<file path="src/rtl/led_array_scan_driver.sv">
`default_nettype none
// ============================================================================
// Module      : led_array_scan_driver
// Description : Column-scan driver for an N x N LED array. Each cycle the
//               column selected by x is decoded to a one-hot column strobe and
//               that column's cells are presented on the row drives. Both
//               outputs are registered (one cycle latency).
// Revision    : 1.0 - initial release
// ============================================================================
module led_array_scan_driver #(
    parameter int N    = 8,
    parameter int ROWS = N,
    parameter int COLS = N
) (
    input  logic                 clk,
    input  logic                 rst,
    input  logic                 ena,
    input  logic [N*N-1:0]       cells,
    input  logic [$clog2(N):0]   x,
    output logic [ROWS-1:0]      rows,
    output logic [COLS-1:0]      cols
);

    localparam int XW = $clog2(N) + 1;

    // Column masks: mask k selects bit N*j+k of cells for every row j.
    logic [N-1:0][N*N-1:0] w_masks;
    logic [N*N-1:0]        w_sel;
    logic [N-1:0]          w_rows;
    logic [N-1:0]          w_cols;
    logic [ROWS-1:0]       r_rows;
    logic [COLS-1:0]       r_cols;

    generate
        for (genvar k = 0; k < N; k++) begin : g_mask
            for (genvar b = 0; b < N*N; b++) begin : g_bit
                assign w_masks[k][b] = ((b % N) == k) ? 1'b1 : 1'b0;
            end
        end
    endgenerate

    // Pick the mask matching x; out-of-range x or ena=0 leaves nothing selected.
    always_comb begin
        w_sel  = '0;
        w_cols = '0;
        for (int k = 0; k < N; k++) begin
            if (ena && (x == XW'(k))) begin
                w_sel     = cells & w_masks[k];
                w_cols[k] = 1'b1;
            end
        end
    end

    // Each row drive is the OR of the selected cells lying in that row.
    generate
        for (genvar j = 0; j < N; j++) begin : g_row
            assign w_rows[j] = |w_sel[N*j +: N];
        end
    endgenerate

    // Output registers; reset clears the display immediately.
    always_ff @(posedge clk or posedge rst) begin
        if (rst) begin
            r_rows <= '0;
            r_cols <= '0;
        end else begin
            r_rows <= w_rows;
            r_cols <= w_cols;
        end
    end

    assign rows = r_rows;
    assign cols = r_cols;

endmodule
`default_nettype wire

</file>
<file path="config.mk">
export PLATFORM = ihp-sg13g2
export DESIGN_NAME = led_array_scan_driver
export DESIGN_NICKNAME = d
export VERILOG_FILES = /design/src/rtl/led_array_scan_driver.sv
export SDC_FILE = /design/constraint.sdc
export NUM_CORES = 1
export LEC_CHECK = 0
export BUFFER_PORTS_ARGS = -buffer_cell sg13g2_buf_4
export CAP_MARGIN = 25
export CORE_MARGIN = 17
export CORE_UTILIZATION = 25
export CTS_BUF_LIST = sg13g2_buf_16
export DETAILED_ROUTE_END_ITERATION = 8
export PLACE_DENSITY = 0.6
export SYNTH_ARGS = -nofsm -noshare
export SYNTH_HDL_FRONTEND = slang
export SYNTH_SLANG_ARGS = --single-unit
</file>
<file path="constraint.sdc">
create_clock -name clk -period 0.8 [get_ports clk]
set_input_delay 0.24 -clock clk [delete_from_list [all_inputs] [get_ports clk]]
set_output_delay 0.24 -clock clk [all_outputs]
set_load 0.01 [all_outputs]
</file>
==> impl_metrics.csv, run 1 <==
group,metric,value,unit
die,num_rows,23,
sta,fin_setup_tns,0,ns
sta,slew_headroom,94.37,%
sta,min_period,0.7864,ns
global_routing,antenna_found_initial,0,
critical_path,cpPeakStageDelay,0.16,ns
clock_network,htreeDepth,2,
global_routing,track_usage,5.908,%
routing,totalWireLength,6.637,mm
die,die_area,15420,um2
finish,seq_area,783.8,um2
die,start_util,26.04,%
power_and_ir_drop,p_total,2.869,mW
power_and_ir_drop,ir_drop,6.331,mV
power_and_ir_drop,pwr-share-seq,39.4,%
sta,hold_viol,0,
clock_network,cts_hold_repair.buffers,0,
finish,drive_gt1_share,53.24,%
finish,multi_input_area,1060,um2
placement,dpl.hpwl,5.689,mm
global_routing,gr-total-overflow,0,
routing,wire_per_inst,30.73,um
global_routing,grt_max_degree,9,
critical_path,cp_data_required_time,0.79,ns
critical_path,critPathTopFamily,"buffers and inverters",
logic_synthesis,synth_area_per_cell,20.12,um2
clock_network,clk_pin_slew,0.02,ns
logic_synthesis,ys_ff_latch,16,
power_and_ir_drop,clkPwrFrac,41.0,%
power_and_ir_drop,combPwrFrac,19.6,%
routing,via_per_inst,5.611,
logic_synthesis,syn_inst,101,
die,die_h,124.2,um
sta,whs,0.3419,ns
logic_synthesis,synth-warning-count,1,
critical_path,critPathLaunchType,"primary input",
sta,drv_fanout,0,
die,io_pins,87,
finish,syn_to_final_growth,91.79,%
clock_network,root_buffer,"buf_16",
power_and_ir_drop,p_leak,287.7,nW
status,outcome,"completed",
sta,period_share,98.30,%
die,num_tap_cells,0,
routing,ant_nets,0,
critical_path,slowest_stage,"mux2_1",
logic_synthesis,synth_top_area_cell,"dfrbpq_1",
logic_synthesis,yosysSeqAreaShare,38.57,%
die,core,7804,um2
sta,max_freq,1272,MHz
finish,insertedDiodeCount,0,
global_routing,grt_pass1_vias,1301,
routing,drtPass1Iterations,4,
critical_path,path_buf_inv,3,
routing,post-route-drc-count,0,
sta,slew_viol_final,0,
logic_synthesis,yosys.area.top_type_share,38.57,%
sta,grt_setup_unrepaired,"true",
critical_path,cp.arrival,0.77,ns
finish,nets,289,
clock_network,cts_buffers,5,
logic_synthesis,synth_area_leaders,"dfrbpq_1 39%, mux2_1 17%, mux4_1 13%",
power_and_ir_drop,cellPowerDensity,736.0,nW/um2
logic_synthesis,netlist_area,2032,um2
clock_network,clock-sinks,16,
critical_path,cp_max_fo,7,
sta,tightest_slew,0.1411,ns
finish,fill_cells,444,
critical_path,cp_cell_sequence,"buf_16 > buf_16 > buf_16 > mux2_1 > nand3_1 > nand4_1",
routing,vias,1212,
die,fp.dieW,124.2,um
critical_path,crit_path_end_kind,"flip-flop",
logic_synthesis,synth_nets,172,
power_and_ir_drop,p_sw_share,15.58,%
power_and_ir_drop,intPower,2.421,mW
critical_path,crit_type,"primary input to flip-flop",
clock_network,clock_path_buffers,2,
logic_synthesis,synth_cell_types,20,
routing,drt_iter0_markers,65,
job,maxCapViolations,0,
global_routing,grt_pass1_wl,9.756,mm
sta,setup_violations,0,
critical_path,cpMostUsedCell,"buf_16",
clock_network,cts_tree,"built",
placement,place.gp.congestion,0.5529,
power_and_ir_drop,p_sw,447.0,uW
hold_path,hp-class,"primary input to async pin",
placement,portBuffers,86,
[Yosys cell counts]
library cell	count
buf_2	3
nand2b_1	1
mux2_1	19
a21o_1	1
buf_4	3
buf_8	2
mux4_1	7
nor4_1	4
and2_1	1
a21oi_1	5
nand2_1	4
dfrbpq_1	16
nand4_1	12
nor2_1	6
nand3_1	8
buf_16	1
inv_1	2
inv_2	2
and4_1	1
nor2b_2	3
[cell type report]
| class | count | area share, % |
|---|---|---|
| clock buffers | 5 | 5.819 |
| inverters | 4 | 0.6518 |
| multi-input cells | 72 | 27.19 |
| flip-flops and latches | 16 | 20.11 |
| repair buffers | 119 | 46.23 |
[state kept, by name, summed over array words and instances, names as in the netlist]
| name | flops |
|---|---|
| cols | 8 |
| rows | 8 |
[path summary, 6_finish.rpt]
| kind | end | slack [ns] | cells after the start | start |
|---|---|---|---|---|
| setup / recovery | rows[4] | 0.01 | 6 | x[0] |
| hold / removal | cols[4] | 0.34 | 2 | rst |
| max in group asynchronous | rows[0] | 0.28 | 3 | rst |
| min in group clk | rows[5] | 0.36 | 3 | cells[42] |
[layer usage]
layer	wire length (um)	vias to the layer above	share of wire [%]	track usage, %
Metal3	2467	19	37	7.982
Metal2	4055	559	61	16.83
Metal1	-	634	-	-
Metal4	114	0	1.7	0
Metal5	0	-	0	0
[placed cells by master (no fill, tap or decap)]
| master | count |
|---|---|
| buf_2 | 7 |
| inv_2 | 2 |
| and4_1 | 1 |
| inv_1 | 2 |
| nand2_1 | 4 |
| nor2b_2 | 3 |
| nand3_1 | 8 |
| and2_1 | 1 |
| buf_4 | 84 |
| a21oi_1 | 5 |
| nand4_1 | 12 |
| mux4_1 | 7 |
| buf_16 | 9 |
| buf_8 | 10 |
| nor2_1 | 6 |
| a21o_1 | 1 |
| dfrbpq_1 | 16 |
| nor4_1 | 4 |
| buf_1 | 14 |
| mux2_1 | 19 |
| nand2b_1 | 1 |
[through the flow]
stage / utilization, % / instances / setup WS [ns] / cell area, um2
floorplan: - / 101 / -0.04448 / 2081
global placement: 44.64 / 206 / -0.1818 / 3484
detailed placement: 44.64 / 206 / -0.2021 / 3484
CTS: 48.73 / 213 / -0.001243 / 3803
global route: 49.94 / 216 / -0.01346 / 3897
finish: 49.94 / 216 / 0.01360 / 3897
[power by group through the flow]
stage / clock [mW] / combinational (mW) / sequential (mW)
2_1_floorplan: 0 / 0.216 / 1.14
3_3_place_gp: 0 / 0.508 / 1.14
3_5_place_dp: 0 / 0.517 / 1.14
4_1_cts: 1.19 / 0.540 / 1.13
5_1_grt: 1.21 / 0.594 / 1.13
6_report: 1.18 / 0.561 / 1.13
[logic make-up (layout without fill, tap and decap cells)]
logic type | after synthesis | in the layout | synth area share [%]
AO/OA/AOI/OAI | 6 | 6 | 2.857
buffers and inverters | 13 | 128 | 9.286
multiplexers | 26 | 26 | 30.09
flip-flops | 16 | 16 | 38.57
AND/OR/NAND/NOR | 40 | 40 | 19.20
[what timing repair did]
action,CTS,global route
resized for setup,6,7
setup buffers,2,3
pin swaps,3,9
endpoints found under the setup margin,4,3
endpoints found under the hold margin,0,0
(Power assumes the default switching activity.)
==> run 2: changes to the inputs <==
CTS_BUF_LIST = sg13g2_buf_4   (was sg13g2_buf_16)
==> impl_metrics.csv, run 2 (synthesized netlist as in run 1, its figures left out) <==
group,metric,value,unit
status,outcome,"completed",
sta,slew_headroom,94.23,%
critical_path,cp_max_fo,8,
global_routing,grt_pass1_wl,9.576,mm
critical_path,crit_path_end_kind,"flip-flop",
critical_path,cpMostUsedCell,"buf_4",
finish,fin_area,3600,um2
sta,tightest_slew,0.1446,ns
finish,syn_to_final_growth,77.14,%
critical_path,cpPeakStageDelay,0.13,ns
power_and_ir_drop,ir_drop,3.906,mV
finish,final_common_cell,"buf_4",
clock_network,clk_pin_slew,0.04,ns
sta,setup_violations,0,
routing,wire_per_inst,30.32,um
global_routing,grt_max_degree,9,
sta,whs,0.2868,ns
power_and_ir_drop,p_total,2.053,mW
finish,drive_gt1_share,54.50,%
sta,drv_fanout,0,
critical_path,critPathLaunchType,"primary input",
die,fp.dieW,124.2,um
critical_path,slowest_stage,"buf_4",
die,core,7804,um2
placement,dpl.hpwl,5.689,mm
routing,vias,1203,
sta,grt_setup_unrepaired,"false",
clock_network,cts_setup_buffers,0,
job,maxCapViolations,0,
routing,post-route-drc-count,0,
sta,min_period,0.7598,ns
die,die_h,124.2,um
critical_path,cp.arrival,0.81,ns
clock_network,clock-sinks,16,
routing,drtPass1Iterations,4,
clock_network,cts_tree,"built",
finish,nets,284,
hold_path,hp-class,"primary input to async pin",
critical_path,crit_type,"primary input to flip-flop",
routing,drt_iter0_markers,51,
power_and_ir_drop,p_leak,296.8,nW
finish,layout_common_cells,"92 x buf_4, 19 x mux2_1, 16 x dfrbpq_1, 12 x nand4_1",
sta,max_freq,1316,MHz
clock_network,cts_hold_repair.buffers,0,
sta,period_share,94.98,%
critical_path,cp_cell_sequence,"buf_4 > nor2b_2 > buf_4 > buf_2 > nand3_1 > nand4_1",
critical_path,cp_data_required_time,0.85,ns
routing,totalWireLength,6.398,mm
die,io_pins,87,
die,start_util,26.04,%
sta,hold_viol,0,
clock_network,clock_path_buffers,2,
die,num_rows,23,
global_routing,grt_pass1_vias,1296,
clock_network,cts_buffers,5,
global_routing,track_usage,5.763,%
global_routing,antenna_found_initial,0,
global_routing,gr-total-overflow,0,
placement,portBuffers,86,
clock_network,root_buffer,"buf_4",
finish,layout.cells.non_filler,211,
clock_network,htreeDepth,2,
die,num_tap_cells,0,
sta,slew_viol_final,0,
finish,final_core_util,46.13,%
die,die_area,15420,um2
routing,via_per_inst,5.701,
placement,place.gp.congestion,0.5529,
power_and_ir_drop,cellPowerDensity,570.3,nW/um2
routing,ant_nets,0,
finish,insertedDiodeCount,0,
placement,place_area,3484,um2
placement,place_inst,206,
==> run 2: cell count changes in the layout (fill, tap and decap cells not counted), sizes merged <==
cell,previous run,this run
buf,124,119
==> run 2: through the flow <==
stage,setup WS (ns),TNS (ns)
CTS,0.001915,0
global placement,-0.1818,-1.450
floorplan,-0.04448,-0.04448
finish,0.04018,0
global route,0.001691,0
detailed placement,-0.2021,-1.708
==> run 2: power breakdown <==
part	switching [mW]	internal, mW
Clock	0.172	0.228
Combinational	0.163	0.363
Sequential	0.00609	1.12
==> run 2: layout make-up <==
class	instances	area, um2
Timing Repair Buffer	114	1658
Inverter	4	25.40
Clock buffer	5	72.58
Fill cell	468	4204
Sequential cell	16	783.8
Multi-Input combinational cell	72	1060
==> run 2: timing repair <==
| action | 4_1_cts | 5_1_grt |
|---|---|---|
| gates resized for setup | 0 | 7 |
| pin swaps | 1 | 5 |
| endpoints found under the setup margin | 1 | 3 |
==> run 2: metal layers <==
| metal | GRT usage [%] | vias up | wire length, um |
|---|---|---|---|
| Metal1 | - | 623 | - |
| Metal5 | 0 | - | 0 |
| Metal4 | 0 | 0 | 97 |
| Metal3 | 7.936 | 22 | 2487 |
| Metal2 | 16.21 | 558 | 3813 |
==> run 2: worst paths after layout <==
check | slack (ns) | startpoint | depth (start not counted) | end
min in group clk | 0.31 | cells[42] | 3 | rows[5]
worst min-delay path | 0.29 | rst | 2 | cols[4]
max in group asynchronous | 0.32 | rst | 3 | rows[0]
worst max-delay path | 0.04 | ena | 6 | rows[7]
==> run 2: worst max-delay path: cells and delay by family <==
kind / cells / cell delay, ns
and+or+nand+nor: 3 / 0.28
buffers and inverters: 3 / 0.29
